Note: the PDK is modified. The flow below ran on ASAP7 with modified .lib files, in which the cells' delays, pin capacitances and power were randomly rescaled. The results are therefore not those of the original ASAP7. The other PDK files (.lef, .gds, wire RC) are unchanged.

--- config.mk ---
export PLATFORM = asap7
export DESIGN_NAME = cpu_oflow_irq_ctrl
export DESIGN_NICKNAME = d
export VERILOG_FILES = /design/src/rtl/cpu_oflow_irq_pkg.sv /design/src/rtl/cpu_oflow_irq_chan.sv /design/src/rtl/cpu_oflow_irq_ctrl.sv
export SDC_FILE = /design/constraint.sdc
export NUM_CORES = 1
export LEC_CHECK = 0
export BUFFER_PORTS_ARGS = -buffer_cell BUFx2_ASAP7_75t_R
export CORE_MARGIN = 0.75
export CORE_UTILIZATION = 35
export CORNER = TC
export CTS_CLUSTER_DIAMETER = 10
export CTS_CLUSTER_SIZE = 8
export DETAILED_ROUTE_END_ITERATION = 8
export PLACE_DENSITY = 0.65
export SLEW_MARGIN = 20
export SYNTH_ARGS = -nofsm -noshare
export SYNTH_HDL_FRONTEND = slang
export SYNTH_SLANG_ARGS = --single-unit
export TC_NLDM_LIB_FILES = /design/modified/asap7sc7p5t_AO_RVT_TT_nldm_211120.lib /design/modified/asap7sc7p5t_INVBUF_RVT_TT_nldm_220122.lib /design/modified/asap7sc7p5t_OA_RVT_TT_nldm_211120.lib /design/modified/asap7sc7p5t_SIMPLE_RVT_TT_nldm_211120.lib /design/modified/asap7sc7p5t_SEQ_RVT_TT_nldm_220123.lib
--- constraint.sdc ---
# times in ps, capacitances in fF
create_clock -name clk -period 640 [get_ports clk]
set_input_delay 0 -clock clk [delete_from_list [all_inputs] [get_ports clk]]
set_output_delay 0 -clock clk [all_outputs]
set_load 0.5 [all_outputs]
--- src/rtl/cpu_oflow_irq_pkg.sv ---
// cpu_oflow_irq_pkg
// Shared constants for the overflow interrupt controller: Avalon-MM word
// addresses of the register map and the bus data width.
package cpu_oflow_irq_pkg;

  localparam int DATA_W = 32;

  localparam logic [7:0] ADDR_PENDING    = 8'h00;
  localparam logic [7:0] ADDR_CLEAR      = 8'h01;
  localparam logic [7:0] ADDR_SET        = 8'h02;
  localparam logic [7:0] ADDR_MASK       = 8'h03;
  localparam logic [7:0] ADDR_IRQ_STATUS = 8'h04;
  localparam logic [7:0] ADDR_COUNT_BASE = 8'h10;

endpackage

--- src/rtl/cpu_oflow_irq_chan.sv ---
// cpu_oflow_irq_chan
// One overflow channel: edge detector on the level input, sticky pending bit,
// mask bit, saturating event counter and registered interrupt output.
//
// Ports:
//   clk, reset      rising-edge clock, async active-high reset
//   event_i         level overflow indication
//   set_i, clr_i    software set / clear strobes for the pending bit
//   mask_we_i       mask write strobe, mask_wdata_i the new mask value
//   cnt_clr_i       counter clear strobe
//   pending_o, mask_o, count_o   register state for the read mux
//   irq_o           registered interrupt (pending & mask)
module cpu_oflow_irq_chan #(
  parameter int   CNT_W    = 16,
  parameter logic MASK_RST = 1'b0
) (
  input  logic             clk,
  input  logic             reset,
  input  logic             event_i,
  input  logic             set_i,
  input  logic             clr_i,
  input  logic             mask_we_i,
  input  logic             mask_wdata_i,
  input  logic             cnt_clr_i,
  output logic             pending_o,
  output logic             mask_o,
  output logic [CNT_W-1:0] count_o,
  output logic             irq_o
);

  localparam logic [CNT_W-1:0] CNT_MAX = {CNT_W{1'b1}};

  logic             prev_q;
  logic             pending_q, pending_d;
  logic             mask_q, mask_d;
  logic [CNT_W-1:0] cnt_q, cnt_d;
  logic             irq_q, irq_d;
  logic             rise;

  assign rise = event_i & ~prev_q;

  always_comb begin
    // A rise wins over a same-cycle clear so no event is lost.
    pending_d = pending_q;
    if (rise || set_i) begin
      pending_d = 1'b1;
    end else if (clr_i) begin
      pending_d = 1'b0;
    end

    mask_d = mask_we_i ? mask_wdata_i : mask_q;

    // A clear coinciding with a rise leaves that rise counted.
    cnt_d = cnt_q;
    if (cnt_clr_i) begin
      cnt_d = rise ? CNT_W'(1) : '0;
    end else if (rise && (cnt_q != CNT_MAX)) begin
      cnt_d = cnt_q + CNT_W'(1);
    end

    // Built from next-state values so irq follows the causing edge by one cycle.
    irq_d = pending_d & mask_d;
  end

  always_ff @(posedge clk or posedge reset) begin
    if (reset) begin
      prev_q    <= 1'b0;
      pending_q <= 1'b0;
      mask_q    <= MASK_RST;
      cnt_q     <= '0;
      irq_q     <= 1'b0;
    end else begin
      prev_q    <= event_i;
      pending_q <= pending_d;
      mask_q    <= mask_d;
      cnt_q     <= cnt_d;
      irq_q     <= irq_d;
    end
  end

  assign pending_o = pending_q;
  assign mask_o    = mask_q;
  assign count_o   = cnt_q;
  assign irq_o     = irq_q;

endmodule

--- src/rtl/cpu_oflow_irq_ctrl.sv ---
// cpu_oflow_irq_ctrl
// Multi-channel overflow interrupt controller with an Avalon-MM slave port.
// Level overflow inputs are edge-detected into sticky pending bits, gated by
// a per-channel mask onto oflow_irq, and counted in saturating counters.
//
// Ports:
//   clk, reset                      clock, async active-high reset
//   avs_address/write/writedata     register write port (word addresses)
//   avs_read, avs_readdata          register read port, readdata latency 1
//   oflow_event[NUM_CH]             level overflow indications
//   oflow_irq[NUM_CH]               registered interrupt per channel
module cpu_oflow_irq_ctrl
  import cpu_oflow_irq_pkg::*;
#(
  parameter int                NUM_CH   = 4,
  parameter int                CNT_W    = 16,
  parameter logic [NUM_CH-1:0] MASK_RST = '0
) (
  input  logic              clk,
  input  logic              reset,
  input  logic [7:0]        avs_address,
  input  logic              avs_write,
  input  logic [DATA_W-1:0] avs_writedata,
  input  logic              avs_read,
  output logic [DATA_W-1:0] avs_readdata,
  input  logic [NUM_CH-1:0] oflow_event,
  output logic [NUM_CH-1:0] oflow_irq
);

  logic              wr_clear, wr_set, wr_mask;
  logic [NUM_CH-1:0] pending_vec, mask_vec;
  logic [CNT_W-1:0]  cnt_arr [NUM_CH];
  logic [DATA_W-1:0] readdata_q, readdata_d;

  // Write data bits above NUM_CH-1 are ignored by design.
  logic unused_wdata;
  assign unused_wdata = ^avs_writedata;

  assign wr_clear = avs_write && (avs_address == ADDR_CLEAR);
  assign wr_set   = avs_write && (avs_address == ADDR_SET);
  assign wr_mask  = avs_write && (avs_address == ADDR_MASK);

  for (genvar g = 0; g < NUM_CH; g++) begin : g_chan
    cpu_oflow_irq_chan #(
      .CNT_W    (CNT_W),
      .MASK_RST (MASK_RST[g])
    ) u_chan (
      .clk          (clk),
      .reset        (reset),
      .event_i      (oflow_event[g]),
      .set_i        (wr_set   && avs_writedata[g]),
      .clr_i        (wr_clear && avs_writedata[g]),
      .mask_we_i    (wr_mask),
      .mask_wdata_i (avs_writedata[g]),
      .cnt_clr_i    (avs_write && (avs_address == ADDR_COUNT_BASE + 8'(g))),
      .pending_o    (pending_vec[g]),
      .mask_o       (mask_vec[g]),
      .count_o      (cnt_arr[g]),
      .irq_o        (oflow_irq[g])
    );
  end

  // Read mux samples current register state, so a same-cycle write is not
  // visible in the returned data. readdata holds when no read is issued.
  always_comb begin
    readdata_d = readdata_q;
    if (avs_read) begin
      readdata_d = '0;
      case (avs_address)
        ADDR_PENDING:    readdata_d[NUM_CH-1:0] = pending_vec;
        ADDR_MASK:       readdata_d[NUM_CH-1:0] = mask_vec;
        ADDR_IRQ_STATUS: readdata_d[NUM_CH-1:0] = pending_vec & mask_vec;
        default: begin
          for (int i = 0; i < NUM_CH; i++) begin
            if (avs_address == ADDR_COUNT_BASE + 8'(i)) begin
              readdata_d[CNT_W-1:0] = cnt_arr[i];
            end
          end
        end
      endcase
    end
  end

  always_ff @(posedge clk or posedge reset) begin
    if (reset) begin
      readdata_q <= '0;
    end else begin
      readdata_q <= readdata_d;
    end
  end

  assign avs_readdata = readdata_q;

endmodule

--- asap7_excerpts/config.mk ---
# Some lines of asap7/config.mk
# A value set with ?= is a default, which the design's own settings replace.
export DONT_USE_CELLS          = *x1p*_ASAP7* *xp*_ASAP7*
export DONT_USE_CELLS          += SDF* ICG*
export IO_PLACER_H             ?= M4
export IO_PLACER_V             ?= M5
export MIN_ROUTING_LAYER       ?= M2
export MIN_CLK_ROUTING_LAYER   ?= M4
export MAX_ROUTING_LAYER       ?= M7
--- asap7_excerpts/tech.lef ---
# Some lines of asap7/lef/asap7_tech_1x_201209.lef
LAYER M1
  TYPE ROUTING ;
  DIRECTION VERTICAL ;
  PITCH 0.036 ;
  WIDTH 0.018 ;
END M1
LAYER M2
  TYPE ROUTING ;
  DIRECTION HORIZONTAL ;
  WIDTH 0.018 ;
  PITCH 0.045 0.036 ;
END M2
LAYER M3
  TYPE ROUTING ;
  DIRECTION VERTICAL ;
  PITCH 0.036 ;
  WIDTH 0.018 ;
END M3
LAYER M4
  TYPE ROUTING ;
  DIRECTION HORIZONTAL ;
  PITCH 0.048 ;
  WIDTH 0.024 ;
END M4
LAYER M5
  TYPE ROUTING ;
  DIRECTION VERTICAL ;
  PITCH 0.048 ;
  WIDTH 0.024 ;
END M5
LAYER M6
  TYPE ROUTING ;
  DIRECTION HORIZONTAL ;
  PITCH 0.064 ;
  WIDTH 0.032 ;
END M6
LAYER M7
  TYPE ROUTING ;
  DIRECTION VERTICAL ;
  PITCH 0.064 ;
  WIDTH 0.032 ;
  TYPE ROUTING ;
  DIRECTION VERTICAL ;
END M7
# Some lines of asap7/lef/asap7sc7p5t_28_R_1x_220121a.lef
SITE asap7sc7p5t
  CLASS CORE ;
  SIZE 0.054 BY 0.270 ;
END asap7sc7p5t
--- asap7_excerpts/setRC.tcl ---
# Some lines of asap7/setRC.tcl
# Resistance in kohm and capacitance in fF, per um of wire. Final timing uses extracted values instead.
set_layer_rc -layer M2 -resistance 4.62311E-02 -capacitance 1.84542E-01
set_layer_rc -layer M3 -resistance 3.63251E-02 -capacitance 1.53955E-01
set_layer_rc -layer M4 -resistance 2.03083E-02 -capacitance 1.89434E-01
set_layer_rc -layer M5 -resistance 1.93005E-02 -capacitance 1.71593E-01
set_layer_rc -layer M6 -resistance 1.18619E-02 -capacitance 1.76146E-01
set_layer_rc -layer M7 -resistance 1.25311E-02 -capacitance 1.47030E-01
set_wire_rc -signal -resistance 3.23151E-02 -capacitance 1.73323E-01
set_wire_rc -clock -resistance 5.13971E-02 -capacitance 1.44549E-01
--- asap7_excerpts/modified/cells.lib ---
/* modified .lib: these are not the original PDK's values */
/* Excerpt of the modified library that the flow read. It holds, for a selection of cell families,
   the type with the most total area after synthesis (run 1). Some cells of the worst setup path
   after synthesis (run 1) are included. Delay tables are given for some arcs of that path, cut to
   the rows and columns near its slews and loads. Where several tables fit an arc's edges, the
   slowest sets its delay; tables that set no delay on this path are left out. Further tables are
   examples, with their first few index points only. All files have the units and conditions of the
   first. Other cells, attributes and tables are omitted. */
/* /design/modified/asap7sc7p5t_AO_RVT_TT_nldm_211120.lib (modified) */
library (asap7sc7p5t_AO_RVT_TT_nldm_211120) {
  delay_model : table_lookup;
  capacitive_load_unit (1,ff);
  leakage_power_unit : "1pW";
  time_unit : "1ps";
  voltage_unit : "1V";
  nom_voltage : 0.7;
  lu_table_template (delay_template_7x7_x1) {
    variable_1 : input_net_transition;
    variable_2 : total_output_net_capacitance;
  }
  cell (AOI21x1_ASAP7_75t_R) {
    area : 0.11664;
    leakage_power () {
      value : 107.915;
    }
    pin (Y) {
      direction : output;
      function : "(!A1 * !B) + (!A2 * !B)";
      max_capacitance : 23.04;
      timing () {
        related_pin : "A1";
        timing_sense : negative_unate;
        timing_type : combinational;
        cell_rise (delay_template_7x7_x1) {
          index_1 ("5, 10, 20");
          index_2 ("0.36, 0.72, 1.44");
          values ( \
            "8.14175, 9.66436, 12.59", \
            "9.38451, 10.8927, 13.8358", \
            "11.2388, 13.0543, 16.325" \
          );
        }
      }
    }
    pin (A1) {
      direction : input;
      capacitance : 0.81214;
    }
    pin (A2) {
      direction : input;
      capacitance : 0.703201;
    }
    pin (B) {
      direction : input;
      capacitance : 0.82809;
    }
  }
}
/* /design/modified/asap7sc7p5t_INVBUF_RVT_TT_nldm_220122.lib (modified) */
library (asap7sc7p5t_INVBUF_RVT_TT_nldm_211120) {
  lu_table_template (delay_template_7x7_x1) {
    variable_1 : input_net_transition;
    variable_2 : total_output_net_capacitance;
  }
  power_lut_template (power_template_7x7_x1) {
    variable_1 : input_transition_time;
    variable_2 : total_output_net_capacitance;
  }
  cell (BUFx2_ASAP7_75t_R) {
    area : 0.0729;
    leakage_power () {
      value : 115.962;
    }
    pin (Y) {
      direction : output;
      function : "A";
      max_capacitance : 92.16;
      internal_power () {
        related_pin : "A";
        rise_power (power_template_7x7_x1) {
          index_1 ("5, 10");
          index_2 ("1.44, 2.88");
          values ( \
            "0.246786, 0.258588", \
            "0.24161, 0.252432" \
          );
        }
      }
    }
    pin (A) {
      direction : input;
      capacitance : 0.523593;
    }
  }
  cell (BUFx3_ASAP7_75t_R) {
    area : 0.08748;
    pin (Y) {
      direction : output;
      function : "A";
      max_capacitance : 92.16;
      timing () {
        related_pin : "A";
        timing_sense : positive_unate;
        timing_type : combinational;
        cell_fall (delay_template_7x7_x1) {
          index_1 ("5, 10, 20");
          index_2 ("2.88, 5.76, 11.52");
          values ( \
            "17.3574, 20.8154, 26.9334", \
            "18.9211, 22.3777, 28.5165", \
            "22.2975, 25.735, 31.718" \
          );
        }
      }
    }
    pin (A) {
      direction : input;
      capacitance : 0.616998;
    }
  }
  cell (INVx1_ASAP7_75t_R) {
    area : 0.04374;
    leakage_power () {
      value : 40.4155;
    }
    pin (Y) {
      direction : output;
      function : "!A";
      max_capacitance : 46.08;
      timing () {
        related_pin : "A";
        timing_sense : negative_unate;
        timing_type : combinational;
        cell_rise (delay_template_7x7_x1) {
          index_1 ("5, 10");
          index_2 ("0.72, 1.44, 2.88");
          values ( \
            "10.9133, 15.5492, 24.6093", \
            "13.745, 18.3531, 27.3544" \
          );
        }
      }
    }
    pin (A) {
      direction : input;
      capacitance : 0.582732;
    }
  }
}
/* /design/modified/asap7sc7p5t_OA_RVT_TT_nldm_211120.lib (modified) */
library (asap7sc7p5t_OA_RVT_TT_nldm_211120) {
  lu_table_template (delay_template_7x7_x1) {
    variable_1 : input_net_transition;
    variable_2 : total_output_net_capacitance;
  }
  power_lut_template (power_template_7x7_x1) {
    variable_1 : input_transition_time;
    variable_2 : total_output_net_capacitance;
  }
  cell (OA211x2_ASAP7_75t_R) {
    area : 0.11664;
    leakage_power () {
      value : 115.666;
    }
    pin (Y) {
      direction : output;
      function : "(A1 * B * C) + (A2 * B * C)";
      max_capacitance : 92.16;
      timing () {
        related_pin : "A1";
        timing_sense : positive_unate;
        timing_type : combinational;
        cell_rise (delay_template_7x7_x1) {
          index_1 ("5, 10");
          index_2 ("1.44, 2.88, 5.76");
          values ( \
            "21.8813, 25.3636, 31.1777", \
            "23.0533, 26.54, 32.3471" \
          );
        }
      }
      internal_power () {
        related_pin : "C";
        when : "(!A1 * A2 * B)";
        rise_power (power_template_7x7_x1) {
          index_1 ("5, 10");
          index_2 ("1.44, 2.88, 5.76");
          values ( \
            "0.195223, 0.201635, 0.209828", \
            "0.193178, 0.199735, 0.208491" \
          );
        }
      }
    }
    pin (A1) {
      direction : input;
      capacitance : 0.356307;
    }
    pin (A2) {
      direction : input;
      capacitance : 0.377343;
    }
    pin (B) {
      direction : input;
      capacitance : 0.287483;
    }
    pin (C) {
      direction : input;
      capacitance : 0.295251;
    }
  }
}
/* /design/modified/asap7sc7p5t_SIMPLE_RVT_TT_nldm_211120.lib (modified) */
library (asap7sc7p5t_SIMPLE_RVT_TT_nldm_211120) {
  lu_table_template (delay_template_7x7_x1) {
    variable_1 : input_net_transition;
    variable_2 : total_output_net_capacitance;
  }
  cell (AND2x2_ASAP7_75t_R) {
    area : 0.08748;
    leakage_power () {
      value : 187.233;
    }
    pin (Y) {
      direction : output;
      function : "(A * B)";
      max_capacitance : 92.16;
    }
    pin (A) {
      direction : input;
      capacitance : 0.439827;
    }
    pin (B) {
      direction : input;
      capacitance : 0.478953;
    }
  }
  cell (AND2x4_ASAP7_75t_R) {
    area : 0.1458;
    pin (Y) {
      direction : output;
      function : "(A * B)";
      max_capacitance : 184.32;
      timing () {
        related_pin : "B";
        timing_sense : positive_unate;
        timing_type : combinational;
        cell_rise (delay_template_7x7_x1) {
          index_1 ("5, 10, 20, 40");
          index_2 ("2.88, 5.76");
          values ( \
            "22.224, 26.4992", \
            "24.0129, 28.2733", \
            "27.8187, 32.0684", \
            "33.6444, 38.0004" \
          );
        }
      }
    }
    pin (A) {
      direction : input;
      capacitance : 0.930766;
    }
    pin (B) {
      direction : input;
      capacitance : 0.897639;
    }
  }
  cell (NAND2x1_ASAP7_75t_R) {
    area : 0.08748;
    leakage_power () {
      value : 82.112;
    }
    pin (Y) {
      direction : output;
      function : "(!A) + (!B)";
      max_capacitance : 46.08;
      timing () {
        related_pin : "A";
        timing_sense : negative_unate;
        timing_type : combinational;
        cell_rise (delay_template_7x7_x1) {
          index_1 ("5, 10");
          index_2 ("0.72, 1.44");
          values ( \
            "13.1789, 16.9435", \
            "15.3575, 19.2456" \
          );
        }
      }
    }
    pin (A) {
      direction : input;
      capacitance : 0.930772;
    }
    pin (B) {
      direction : input;
      capacitance : 0.930911;
    }
  }
  cell (NOR2x1_ASAP7_75t_R) {
    area : 0.08748;
    leakage_power () {
      value : 65.6502;
    }
    pin (Y) {
      direction : output;
      function : "(!A * !B)";
      max_capacitance : 46.08;
      timing () {
        related_pin : "A";
        timing_sense : negative_unate;
        timing_type : combinational;
        cell_rise (delay_template_7x7_x1) {
          index_1 ("5, 10");
          index_2 ("0.72, 1.44, 2.88");
          values ( \
            "9.97086, 12.985, 18.923", \
            "11.5862, 14.6242, 20.593" \
          );
        }
      }
    }
    pin (A) {
      direction : input;
      capacitance : 1.1015;
    }
    pin (B) {
      direction : input;
      capacitance : 1.1189;
    }
  }
  cell (OR3x1_ASAP7_75t_R) {
    area : 0.08748;
    leakage_power () {
      value : 62.2355;
    }
    pin (Y) {
      direction : output;
      function : "(A) + (B) + (C)";
      max_capacitance : 46.08;
    }
    pin (A) {
      direction : input;
      capacitance : 0.591509;
    }
    pin (B) {
      direction : input;
      capacitance : 0.553062;
    }
    pin (C) {
      direction : input;
      capacitance : 0.553348;
    }
  }
  cell (OR5x1_ASAP7_75t_R) {
    area : 0.11664;
    pin (Y) {
      direction : output;
      function : "(A) + (B) + (C) + (D) + (E)";
      max_capacitance : 46.08;
      timing () {
        related_pin : "A";
        timing_sense : positive_unate;
        timing_type : combinational;
        cell_fall (delay_template_7x7_x1) {
          index_1 ("20, 40");
          index_2 ("0.72, 1.44");
          values ( \
            "46.0128, 51.2829", \
            "52.2748, 57.3477" \
          );
        }
      }
      timing () {
        related_pin : "E";
        timing_sense : positive_unate;
        timing_type : combinational;
        cell_fall (delay_template_7x7_x1) {
          index_1 ("10, 20");
          index_2 ("0.72, 1.44");
          values ( \
            "53.9749, 59.2192", \
            "56.1612, 61.4114" \
          );
        }
      }
    }
    pin (A) {
      direction : input;
      capacitance : 0.516661;
    }
    pin (B) {
      direction : input;
      capacitance : 0.469667;
    }
    pin (C) {
      direction : input;
      capacitance : 0.468006;
    }
    pin (D) {
      direction : input;
      capacitance : 0.468636;
    }
    pin (E) {
      direction : input;
      capacitance : 0.505944;
    }
  }
  cell (TIEHIx1_ASAP7_75t_R) {
    area : 0.04374;
    leakage_power () {
      value : 0.754076;
    }
    pin (H) {
      direction : output;
      function : "1";
    }
  }
  cell (XOR2x2_ASAP7_75t_R) {
    area : 0.16038;
    leakage_power () {
      value : 229.723;
    }
    pin (Y) {
      direction : output;
      function : "(A * !B) + (!A * B)";
      max_capacitance : 92.16;
      timing () {
        related_pin : "B";
        timing_sense : negative_unate;
        timing_type : combinational;
        when : "A";
        cell_rise (delay_template_7x7_x1) {
          index_1 ("10, 20, 40");
          index_2 ("1.44, 2.88");
          values ( \
            "32.5612, 36.1622", \
            "35.8524, 39.453", \
            "41.4349, 45.098" \
          );
        }
      }
    }
    pin (A) {
      direction : input;
      capacitance : 0.801128;
    }
    pin (B) {
      direction : input;
      capacitance : 0.845667;
    }
  }
}
/* /design/modified/asap7sc7p5t_SEQ_RVT_TT_nldm_220123.lib (modified) */
library (asap7sc7p5t_SEQ_RVT_TT_nldm_220123) {
  lu_table_template (delay_template_7x7) {
    variable_1 : input_net_transition;
    variable_2 : total_output_net_capacitance;
  }
  power_lut_template (passive_power_template_7x1) {
    variable_1 : input_transition_time;
  }
  cell (DFFASRHQNx1_ASAP7_75t_R) {
    area : 0.37908;
    leakage_power () {
      value : 176.019;
    }
    pin (QN) {
      direction : output;
      function : "IQN";
      max_capacitance : 46.08;
      timing () {
        related_pin : "CLK";
        timing_sense : non_unate;
        timing_type : rising_edge;
        cell_fall (delay_template_7x7) {
          index_1 ("5, 10");
          index_2 ("1.44, 2.88, 5.76");
          values ( \
            "48.2504, 55.7894, 66.9356", \
            "49.6821, 57.2247, 68.3708" \
          );
        }
      }
    }
    pin (CLK) {
      direction : input;
      capacitance : 0.347174;
      internal_power () {
        when : "(!D * !RESETN * !SETN * !QN)";
        rise_power (passive_power_template_7x1) {
          index_1 ("5, 10");
          values ( \
            "0.432563, 0.427855" \
          );
        }
      }
    }
    pin (D) {
      direction : input;
      capacitance : 0.421259;
    }
    pin (RESETN) {
      direction : input;
      capacitance : 0.554842;
    }
    pin (SETN) {
      direction : input;
      capacitance : 0.809588;
    }
    ff (IQN,IQNN) {
      clear : "!SETN";
      clocked_on : "CLK";
      next_state : "!D";
      preset : "!RESETN";
    }
  }
}
(results with the modified .lib)
# ---- Use of the excerpt's cells after synthesis (run 1)
# lib_cell count area_um2
set synth_cell_usage {}
lappend synth_cell_usage {DFFASRHQNx1 96 36.392}
lappend synth_cell_usage {BUFx2 76 5.540}
lappend synth_cell_usage {OA211x2 36 4.199}
lappend synth_cell_usage {OR3x1 32 2.799}
lappend synth_cell_usage {INVx1 43 1.881}
lappend synth_cell_usage {XOR2x2 11 1.764}
lappend synth_cell_usage {AND2x2 20 1.750}
lappend synth_cell_usage {AOI21x1 13 1.516}
lappend synth_cell_usage {NOR2x1 17 1.487}
lappend synth_cell_usage {NAND2x1 14 1.225}
lappend synth_cell_usage {OR5x1 10 1.166}
lappend synth_cell_usage {BUFx3 4 0.350}
lappend synth_cell_usage {AND2x4 1 0.146}
lappend synth_cell_usage {TIEHIx1 1 0.044}
lappend synth_cell_usage {{other types (25)} 199 23.459}
lappend synth_cell_usage {{all cells} 573 83.718}

# ---- Slew, load and delay along the worst setup path after synthesis (run 1)
# Ideal clock, no wire load.
dict set report synth_path_start {
  path_type {reg-to-reg}
  launch_clk_at_ps 0.0
}
# lib_cell pins edge_in_out in_slew_ps fanout load_fF arc_delay_ps
set synth_path_arcs {}
lappend synth_path_arcs {DFFASRHQNx1 {CLK to QN} {rise to fall} 0.0 7 4.21 59.5}
lappend synth_path_arcs {OR5x1 {A to Y} {fall to fall} 38.7 1 0.62 51.1}
lappend synth_path_arcs {BUFx3 {A to Y} {fall to fall} 17.9 7 4.40 23.4}
lappend synth_path_arcs {OR4x1 {C to Y} {fall to fall} 13.5 1 0.62 43.1}
lappend synth_path_arcs {BUFx3 {A to Y} {fall to fall} 15.7 8 5.39 23.8}
lappend synth_path_arcs {OR5x1 {E to Y} {fall to fall} 15.4 1 0.84 56.0}
lappend synth_path_arcs {XOR2x2 {B to Y} {fall to rise} 19.9 1 0.90 34.5}
lappend synth_path_arcs {AND2x4 {B to Y} {rise to rise} 10.2 1 0.42 20.4}
dict set report synth_capture {
  t_arrival_ps 311.9
  t_required_ps 624.5
  setup_slack_ps 312.6
}

(results with the modified .lib)
==> results.yml, run 1 <==
finish:
  layout.nets: 737
  layout-drive-gt1-share_pct: 33.1
  utilization_pct: 39.2
  areaGrowthSynthToFinish_pct: 11.2
  diodes: 0
  fillCellCount: 1224
die:
  die_area_sq_um: 288
  io_pins: 84
  start_util_pct: 35.2
  die_w_um: 17.0
  rows: 57
  die_h_um: 17.0
  core_area_sq_um: 238
yosys:
  ys_async_sr_fraction_pct: 100
  synth_seq_area_share_pct: 43.5
  synth.most_common_cell: "DFFASRHQNx1"
  yosysWarnings: 1
  synth_common_cells: "DFFASRHQNx1 (96), BUFx2 (76), INVx1 (43)"
  ys.flop_type: "DFFASRHQNx1"
  avgSynthCellArea_sq_um: 0.146
  ys_ff_latch: 96
  synth.top_cell.area_share_pct: 43.5
  yosys-top-cells-area: "DFFASRHQNx1 (43%), BUFx2 (6.6%), OA211x2 (5.0%)"
  synth_cell_type_count: 39
  synth_area_sq_um: 83.7
  yosys.area.top_type: "DFFASRHQNx1"
  syn-instance-count: 573
global_routing:
  grt_pass1_wl_mm: 2.64
  grt_pass1_vias: 5182
  grt_max_degree: 69
  grt-ovfl-total: 0
  grt_usage_pct: 7.26
clocking:
  h-tree-depth: 3
  cts_resized: 0
  cts_tree: "built"
  clk_pin_slew_ps: 23
  clk_latency_ps: 59
  clock_path_buffers: 2
  clkSinkCount: 96
  hold_buffers: 37
  cts_buffers: 9
  cts-root-buf: "BUFx4"
  cts_setup_buffers: 0
sta:
  rsz0062_at_grt: "false"
  fmax_mhz: 2620
  fin_crit_ps: 382
  hold_viol_final: 0
  tns_ps: 0
  finalSetupViolCount: 0
  fin_worst_skew_ps: 3.75
  drv_slew: 0
  relSlewSlack_pct: 33.8
  period_share_pct: 59.7
  worstMarginPinSlew_ps: 212
routing:
  drc: 0
  drt-pass1-iter-count: 4
  ant_nets: 0
  vias: 5725
  viasPerCell: 7.09
  drt_wl_total_mm: 1.67
  wire_per_inst_um: 2.07
  drt_iter0_drc: 143
setup_path:
  cp_top_family: "simple AND/OR/NAND/NOR gates"
  crit_required_ps: 683
  worstPathArrival_ps: 425
  cp-start-kind: "flip-flop"
  critPathKind: "flip-flop to flip-flop"
  cp_slowest_stage_delay_ps: 80
  path_cells: "OR5x1 > OR4x1 > OAI21x1 > OR3x1 > AND3x2"
  cp_num_buf_inv: 0
  crit_fanout: 17
  slowest_stage: "OR4x1"
  endpoint_kind: "flip-flop"
placement:
  dp_hpwl_mm: 1.22
  gp_congestion: 0.564
  io_buffers: 39
flow_run:
  maxCapViolations: 0
pwr:
  max-vdd-ir-drop_mv: 2.41
  powerDensity_mw_per_mm2: 8630
  leakagePower_nw: 48.8
worst_hold_path:
  hold_path.class: "primary input to flip-flop"
outcome:
  status: "finished, final reports clean"
[tightest hold or removal path, stage by stage]
cell     delay (ps)
BUFx2            19
AND3x1           27
AO221x1          30
[cells by family after synthesis]
kind of cell	Yosys count	share of synthesized area (%)
compound gates	156	23.0
flops	96	43.5
simple gates	174	20.0
other cells	2	0.104
xor+xnor	19	3.64
buf+inv	126	9.80
[placed cells by master, fill, tap and decap left out, types with 12 or more instances in the layout]
master        n
AOI21x1      13
AND3x1       18
TIELOx1      16
OR4x1        25
OA21x2       13
NOR2x1       17
OAI22x1      12
OA22x2       15
DFFASRHQNx1  96
AND2x2       20
OR3x1        32
OA211x2      36
INVx1        42
NAND2x1      14
OR2x2        19
AO21x1       13
OAI21x1      33
TIEHIx1      96
BUFx2        77
[report_power, final]
part	leakage, nW	internal [mW]	switching [mW]
combinational	35.8	0.137	0.0798
sequential	11.0	0.392	0.0753
clock	1.95	0.0705	0.0488
total	48.8	0.599	0.204
[metal layers]
layer / GRT usage, % / vias to the layer above / routed length, um
M7: 0 / - / 0
M6: 0 / 0 / 0
M5: 2.32 / 0 / 55
M4: 1.31 / 63 / 119
M3: 14.9 / 300 / 850
M2: 16.9 / 3235 / 646
M1: - / 2127 / -
[state kept, by name (all words and copies together) (netlist names)]
signal	flops
g_chan.u_chan.count_o	64
g_chan.u_chan.irq_o	4
g_chan.u_chan.prev_q	4
g_chan.u_chan.mask_o	4
g_chan.u_chan.pending_o	4
avs_readdata	16
[metrics by stage]
stage	area [sq um]	worst slack, ps	hold slack, ps	std cells	power [mW]
detailed placement	88.5	261	7.98	754	0.685
finish	93.1	258	4.70	808	0.803
global placement	88.5	262	7.55	754	0.682
CTS	93.0	260	0.0573	807	0.803
global route	93.1	246	0.903	808	0.826
floorplan	88.5	313	-8.61	683	0.691
[path summary, 6_finish.rpt]
path | startpoint | end | slack [ps] | cells past startpoint
max | g_chan[1].u_chan.count_o[0] | g_chan[1].u_chan.count_o[8] | 258 | 5
min | avs_write | g_chan[0].u_chan.pending_o | 5 | 3
max reg2reg | g_chan[1].u_chan.count_o[0] | g_chan[1].u_chan.count_o[8] | 258 | 5
min reg2reg | avs_readdata[13] | avs_readdata[13] | 47 | 1
max in group asynchronous | reset | g_chan[1].u_chan.pending_o | 506 | 6
min in group asynchronous | reset | g_chan[3].u_chan.count_o[9] | 14 | 5
[area by class of cell]
cell class	instances	area (sq um)	area share, %
tie	112	4.90	5.26
tap	114	3.32	3.57
sequential	96	36.4	39.1
clock inverter	2	0.146	0.157
multi-input combinational	349	39.0	41.9
clock buffer	14	1.68	1.80
inverter	43	1.91	2.05
timing repair buffer	78	5.70	6.12
Note: power is estimated with default switching activity, not from simulation.
==> run 2, diff against run 1 <==
--- a/config.mk
+++ b/config.mk
@@ -12,7 +12,7 @@
 export CTS_CLUSTER_DIAMETER = 10
 export CTS_CLUSTER_SIZE = 8
 export DETAILED_ROUTE_END_ITERATION = 8
-export PLACE_DENSITY = 0.65
+export PLACE_DENSITY = 0.67
 export SLEW_MARGIN = 20
 export SYNTH_ARGS = -nofsm -noshare
 export SYNTH_HDL_FRONTEND = slang
==> constraint.sdc (replaced) <==
# times in ps, capacitances in fF
create_clock -name clk -period 310 [get_ports clk]
set_input_delay 0 -clock clk [delete_from_list [all_inputs] [get_ports clk]]
set_output_delay 0 -clock clk [all_outputs]
set_load 0.5 [all_outputs]
(results with the modified .lib)
==> run 2 against run 1 <==
Die area stayed put. Wire length is 6.4% higher. Global-route usage is 0.43 points higher. Clock-buffer cell count is 1 lower. Via count is 6.0% higher. Largest cell class unchanged.
==> results.yml, run 2 (same netlist as run 1, synthesis figures left out) <==
setup_path:
  slowest_stage: "OR4x2"
  crit_fanout: 7
  worstPathArrival_ps: 349
  reg2reg_depth: 5
  crit_required_ps: 355
  endpoint_kind: "flip-flop"
  critPathKind: "flip-flop to flip-flop"
  path_cells: "OR5x1 > OR4x2 > OR5x1 > XOR2x2 > AND2x4"
  cp_slowest_stage_delay_ps: 68
  critPathMostFrequentCell: "OR5x1"
  cp-start-kind: "flip-flop"
routing:
  ant_nets: 0
  vias: 6071
  drc: 0
  wire_per_inst_um: 2.05
  drt_wl_total_mm: 1.78
  drt-pass1-iter-count: 3
  drt_iter0_drc: 132
  viasPerCell: 6.99
finish:
  areaGrowthSynthToFinish_pct: 17.9
  largest_register_ff_count: 64
  diodes: 0
  layout-drive-gt1-share_pct: 38.7
  final_cell_mix: "DFFASRHQNx1 (96), TIEHIx1 (96), BUFx2 (78)"
  finalInstanceArea_sq_um: 98.7
  layout.nets: 798
  utilization_pct: 41.5
flow_run:
  maxCapViolations: 0
placement:
  io_buffers: 39
  gp_congestion: 0.565
  dpl_worst_slack_ps: 1.22
  dp_hpwl_mm: 1.36
  placed_cell_area_sq_um: 93.8
outcome:
  status: "finished, final reports clean"
sta:
  fin_ws_ps: 5.85
  fin_worst_skew_ps: 4.40
  finalSetupViolCount: 0
  worstMarginPinSlew_ps: 173
  holdWs_ps: 4.10
  fmax_mhz: 3290
  hold_viol_final: 0
  relSlewSlack_pct: 45.9
  period_share_pct: 98.1
  fin_crit_ps: 304
  rsz0062_at_grt: "false"
  drv_slew: 0
pwr:
  powerDensity_mw_per_mm2: 18400
  power_mw: 1.82
  leakagePower_nw: 56.6
  max-vdd-ir-drop_mv: 5.91
clocking:
  clk_latency_ps: 60
  cts_tree: "built"
  cts_buffers: 9
  cts-root-buf: "BUFx4"
  h-tree-depth: 3
  clkSinkCount: 96
  clock_path_buffers: 2
  clk_pin_slew_ps: 24
die:
  start_util_pct: 35.2
  core_area_sq_um: 238
  die_w_um: 17.0
  io_pins: 84
  rows: 57
  die_h_um: 17.0
  die_area_sq_um: 288
global_routing:
  grt_max_degree: 56
  grt_usage_pct: 7.69
  grt_pass1_vias: 5439
  grt-ovfl-total: 0
  grt_pass1_wl_mm: 2.78
worst_hold_path:
  hold_path.class: "primary input to flip-flop"
  holdPathStages: 5
run 2: cell types whose count changed in the layout (fill, tap and decap cells not counted):
| cell | change |
|---|---|
| OR4x1 | -1 |
| BUFx2 | +1 |
| BUFx5 | -3 |
| INVx3 | -1 |
| BUFx24 | +1 |
| BUFx4f | +1 |
| INVx4 | +2 |
| BUFx3 | +60 |
| OR4x2 | +1 |
run 2: worst max-delay path: cells and delay by family (launching register included):
family,cells,cell delay (ps)
and+or+nand+nor,4,203
DFF,1,52
xor gates and xnor gates,1,34
run 2: cell type report:
class,instances,area [sq um]
clock buffers,13,1.75
tie cells,112,4.90
multi-input cells,349,39.0
repair buffers,139,11.2
fillers,1211,139
flip-flops and latches,96,36.4
inverters,43,1.91
clock inverters,3,0.248
well taps,114,3.32
run 2: metrics by stage:
step	cells	setup TNS (ps)
after floorplan	683	-64.7
after global placement	813	0
after detailed placement	813	0
after CTS	869	0
after global routing	869	0
final	869	0
run 2: repair_timing:
action	CTS	global route
endpoints found under the hold margin	72	0
gates resized for setup	0	1
endpoints found under the setup margin	1	2
setup buffers	2	0
cloned	0	0
pin swaps	3	1
hold buffers	38	0
run 2: layer usage:
layer  vias to the layer above  global-route usage (%)  routed length [um]
M5                           0                    2.30                  53
M1                        2249                       -                   -
M2                        3444                    17.8                 672
M4                          54                    1.17                 136
M3                         324                    16.2                 917
M6                           0                       0                   0
M7                           -                       0                   0
run 2: where the power goes:
group	switching (mW)	internal (mW)
clock network	0.109	0.156
registers	0.104	0.808
logic	0.243	0.398
total	0.456	1.36
run 2: path summary, 6_finish.rpt:
| check | start | to | slack (ps) |
|---|---|---|---|
| worst max-delay path | g_chan[1].u_chan.count_o[0] | g_chan[1].u_chan.count_o[12] | 6 |
| worst min-delay path | oflow_event[0] | g_chan[0].u_chan.prev_q | 4 |
| worst max register to register | g_chan[1].u_chan.count_o[0] | g_chan[1].u_chan.count_o[12] | 6 |
| worst min register to register | avs_readdata[8] | avs_readdata[8] | 45 |
| max in group asynchronous | reset | g_chan[1].u_chan.count_o[1] | 194 |
| min in group asynchronous | reset | g_chan[3].u_chan.count_o[5] | 12 |
==> run 3, diff against run 2 <==
--- a/config.mk
+++ b/config.mk
@@ -12,7 +12,8 @@
 export CTS_CLUSTER_DIAMETER = 10
 export CTS_CLUSTER_SIZE = 8
 export DETAILED_ROUTE_END_ITERATION = 8
-export PLACE_DENSITY = 0.67
+export PLACE_DENSITY = 0.65
+export SETUP_SLACK_MARGIN = 50.0
 export SLEW_MARGIN = 20
 export SYNTH_ARGS = -nofsm -noshare
 export SYNTH_HDL_FRONTEND = slang
==> constraint.sdc (replaced) <==
# times in ps, capacitances in fF
create_clock -name clk -period 290 [get_ports clk]
set_input_delay 0 -clock clk [delete_from_list [all_inputs] [get_ports clk]]
set_output_delay 0 -clock clk [all_outputs]
set_load 0.5 [all_outputs]
(results with the modified .lib)
==> run 3 against run 2 <==
The run now ends with setup timing unresolved. Critical path depth grew 2. Sequential share of layout area shrank 2.1 points. Flip-flop and latch count is the same.
==> results.yml, run 3 (same netlist as run 1, synthesis figures left out) <==
routing:
  ant_nets: 0
  drt_wl_total_mm: 1.86
  drt-pass1-iter-count: 4
  vias: 6338
  drt_iter0_drc: 159
  viasPerCell: 6.89
  drc: 0
  wire_per_inst_um: 2.02
global_routing:
  grt_pass1_wl_mm: 2.88
  grt_max_degree: 97
  grt_pass1_vias: 5678
  grt_usage_pct: 8.02
  grt-ovfl-total: 0
worst_hold_path:
  hold_path.class: "primary input to flip-flop"
clocking:
  clk_pin_slew_ps: 24
  clk_latency_ps: 60
  cts_buffers: 9
  cts-root-buf: "BUFx4"
  clock_path_buffers: 2
  clkSinkCount: 96
  cts_tree: "built"
  h-tree-depth: 3
setup_path:
  r2r-start: "g_chan[2].u_chan.count_o[6]"
  path_cells: "OR5x1 > OR5x1 > BUFx3 > OR3x1 > BUFx3 > AOI21x1 > OA21x2"
  crit_end: "g_chan[2].u_chan.count_o[11]"
  reg2reg_depth: 7
  cp_num_buf_inv: 2
  rr_endpoint: "g_chan[2].u_chan.count_o[11]"
  endpoint_kind: "flip-flop"
  r2r_slack_ps: -7
  cp.depth: 7
  cp_top_family: "simple AND/OR/NAND/NOR gates"
  crit_required_ps: 337
  critPathKind: "flip-flop to flip-flop"
  cp_slowest_stage_delay_ps: 60
  crit_start: "g_chan[2].u_chan.count_o[6]"
  cp-start-kind: "flip-flop"
  worstPathArrival_ps: 344
  crit_fanout: 3
  slowest_stage: "OR5x1"
finish:
  largest_register_ff_count: 64
  layout.nets: 849
  layout-drive-gt1-share_pct: 43.7
  diodes: 0
  utilization_pct: 44.0
  final_cell_mix: "BUFx3 (101), DFFASRHQNx1 (96), TIEHIx1 (96)"
  areaGrowthSynthToFinish_pct: 24.9
  layout_commonest_cell: "BUFx3"
  fillCellCount: 1226
sta:
  fmax_mhz: 3360
  rsz0062_at_grt: "true"
  fin_crit_ps: 297
  drv_slew: 0
  fin_ws_ps: -7.27
  worstMarginPinSlew_ps: 148
  period_share_pct: 103
  finalSetupViolCount: 8
  fin_worst_skew_ps: 3.84
  relSlewSlack_pct: 53.7
  hold_viol_final: 0
  holdWs_ps: 1.88
outcome:
  violations: "setup timing"
  status: "complete, but fails checks"
flow_run:
  maxCapViolations: 0
pwr:
  max-vdd-ir-drop_mv: 7.01
  leakagePower_nw: 65.3
  powerDensity_mw_per_mm2: 20300
  power_mw: 2.12
placement:
  io_buffers: 39
  dp_hpwl_mm: 1.36
  dpl_worst_slack_ps: -11.2
  gp_congestion: 0.580
die:
  core_area_sq_um: 238
  start_util_pct: 35.2
  die_area_sq_um: 288
  die_w_um: 17.0
  rows: 57
  die_h_um: 17.0
  io_pins: 84
[run 3: cell count changes in the layout (fill, tap and decap cells not counted), moves of 3 or more]
cell,delta
BUFx3,+40
AO21x2,+4
AO21x1,-3
NOR3x2,+4
INVx3,+3
NOR3x1,-4
BUFx6f,+10
[run 3: tightest hold or removal path, delay by kind of cell]
| kind | cells | cell delay, ps |
|---|---|---|
| and+or+nand+nor | 1 | 26 |
| AOI/OAI and AO/OA | 1 | 29 |
| buffers and inverters | 1 | 18 |
[run 3: worst min-delay path by stage]
| stage | startpoint | to | cells past startpoint |
|---|---|---|---|
| global placement | oflow_event[0] | g_chan[0].u_chan.prev_q | 1 |
| global route | avs_write | g_chan[2].u_chan.pending_o | 3 |
| floorplan | oflow_event[0] | g_chan[0].u_chan.prev_q | 0 |
| detailed placement | oflow_event[0] | g_chan[0].u_chan.prev_q | 1 |
| CTS | avs_write | g_chan[2].u_chan.pending_o | 3 |
| finish | avs_write | g_chan[2].u_chan.pending_o | 3 |
[run 3: where the power goes]
group / leakage [nW] / internal [mW] / switching [mW]
Combinational: 52.1 / 0.564 / 0.325
Sequential: 11.0 / 0.864 / 0.0910
Clock: 2.15 / 0.157 / 0.119
[run 3: metal layers]
metal  up-vias  part of all wire [%]  wire [um]  GRT usage, %
M7           -                     0          0             0
M6           0                     0          0             0
M5           0                   2.6         49          2.03
M4          58                   7.8        145          1.52
M3         321                    52        971          17.0
M2        3608                    37        691          18.5
M1        2351                     -          -             -
[run 3: area by class of cell]
class / count / area [sq um] / area share [%]
inverter: 43 / 1.91 / 1.83
clock inverter: 5 / 0.408 / 0.390
tap: 114 / 3.32 / 3.18
multi-input combinational: 350 / 39.9 / 38.2
tie: 112 / 4.90 / 4.69
sequential: 96 / 36.4 / 34.8
clock buffer: 11 / 1.56 / 1.49
timing repair buffer: 189 / 16.2 / 15.5
[run 3: per-stage QoR]
stage / TNS, ps / instance area (sq um) / std cells
global placement: -15.7 / 95.1 / 828
global route: -88.7 / 105 / 920
CTS: -37.0 / 103 / 905
detailed placement: -28.9 / 95.1 / 828
floorplan: -461 / 88.8 / 683
finish: -27.3 / 105 / 920
[run 3: what timing repair did]
item	CTS	global route
endpoints found under the hold margin	127	1
hold buffers	37	1
endpoints found under the setup margin	58	63
pin swaps	52	28
setup buffers	22	14
gates cloned	2	0
gates resized for setup	14	9
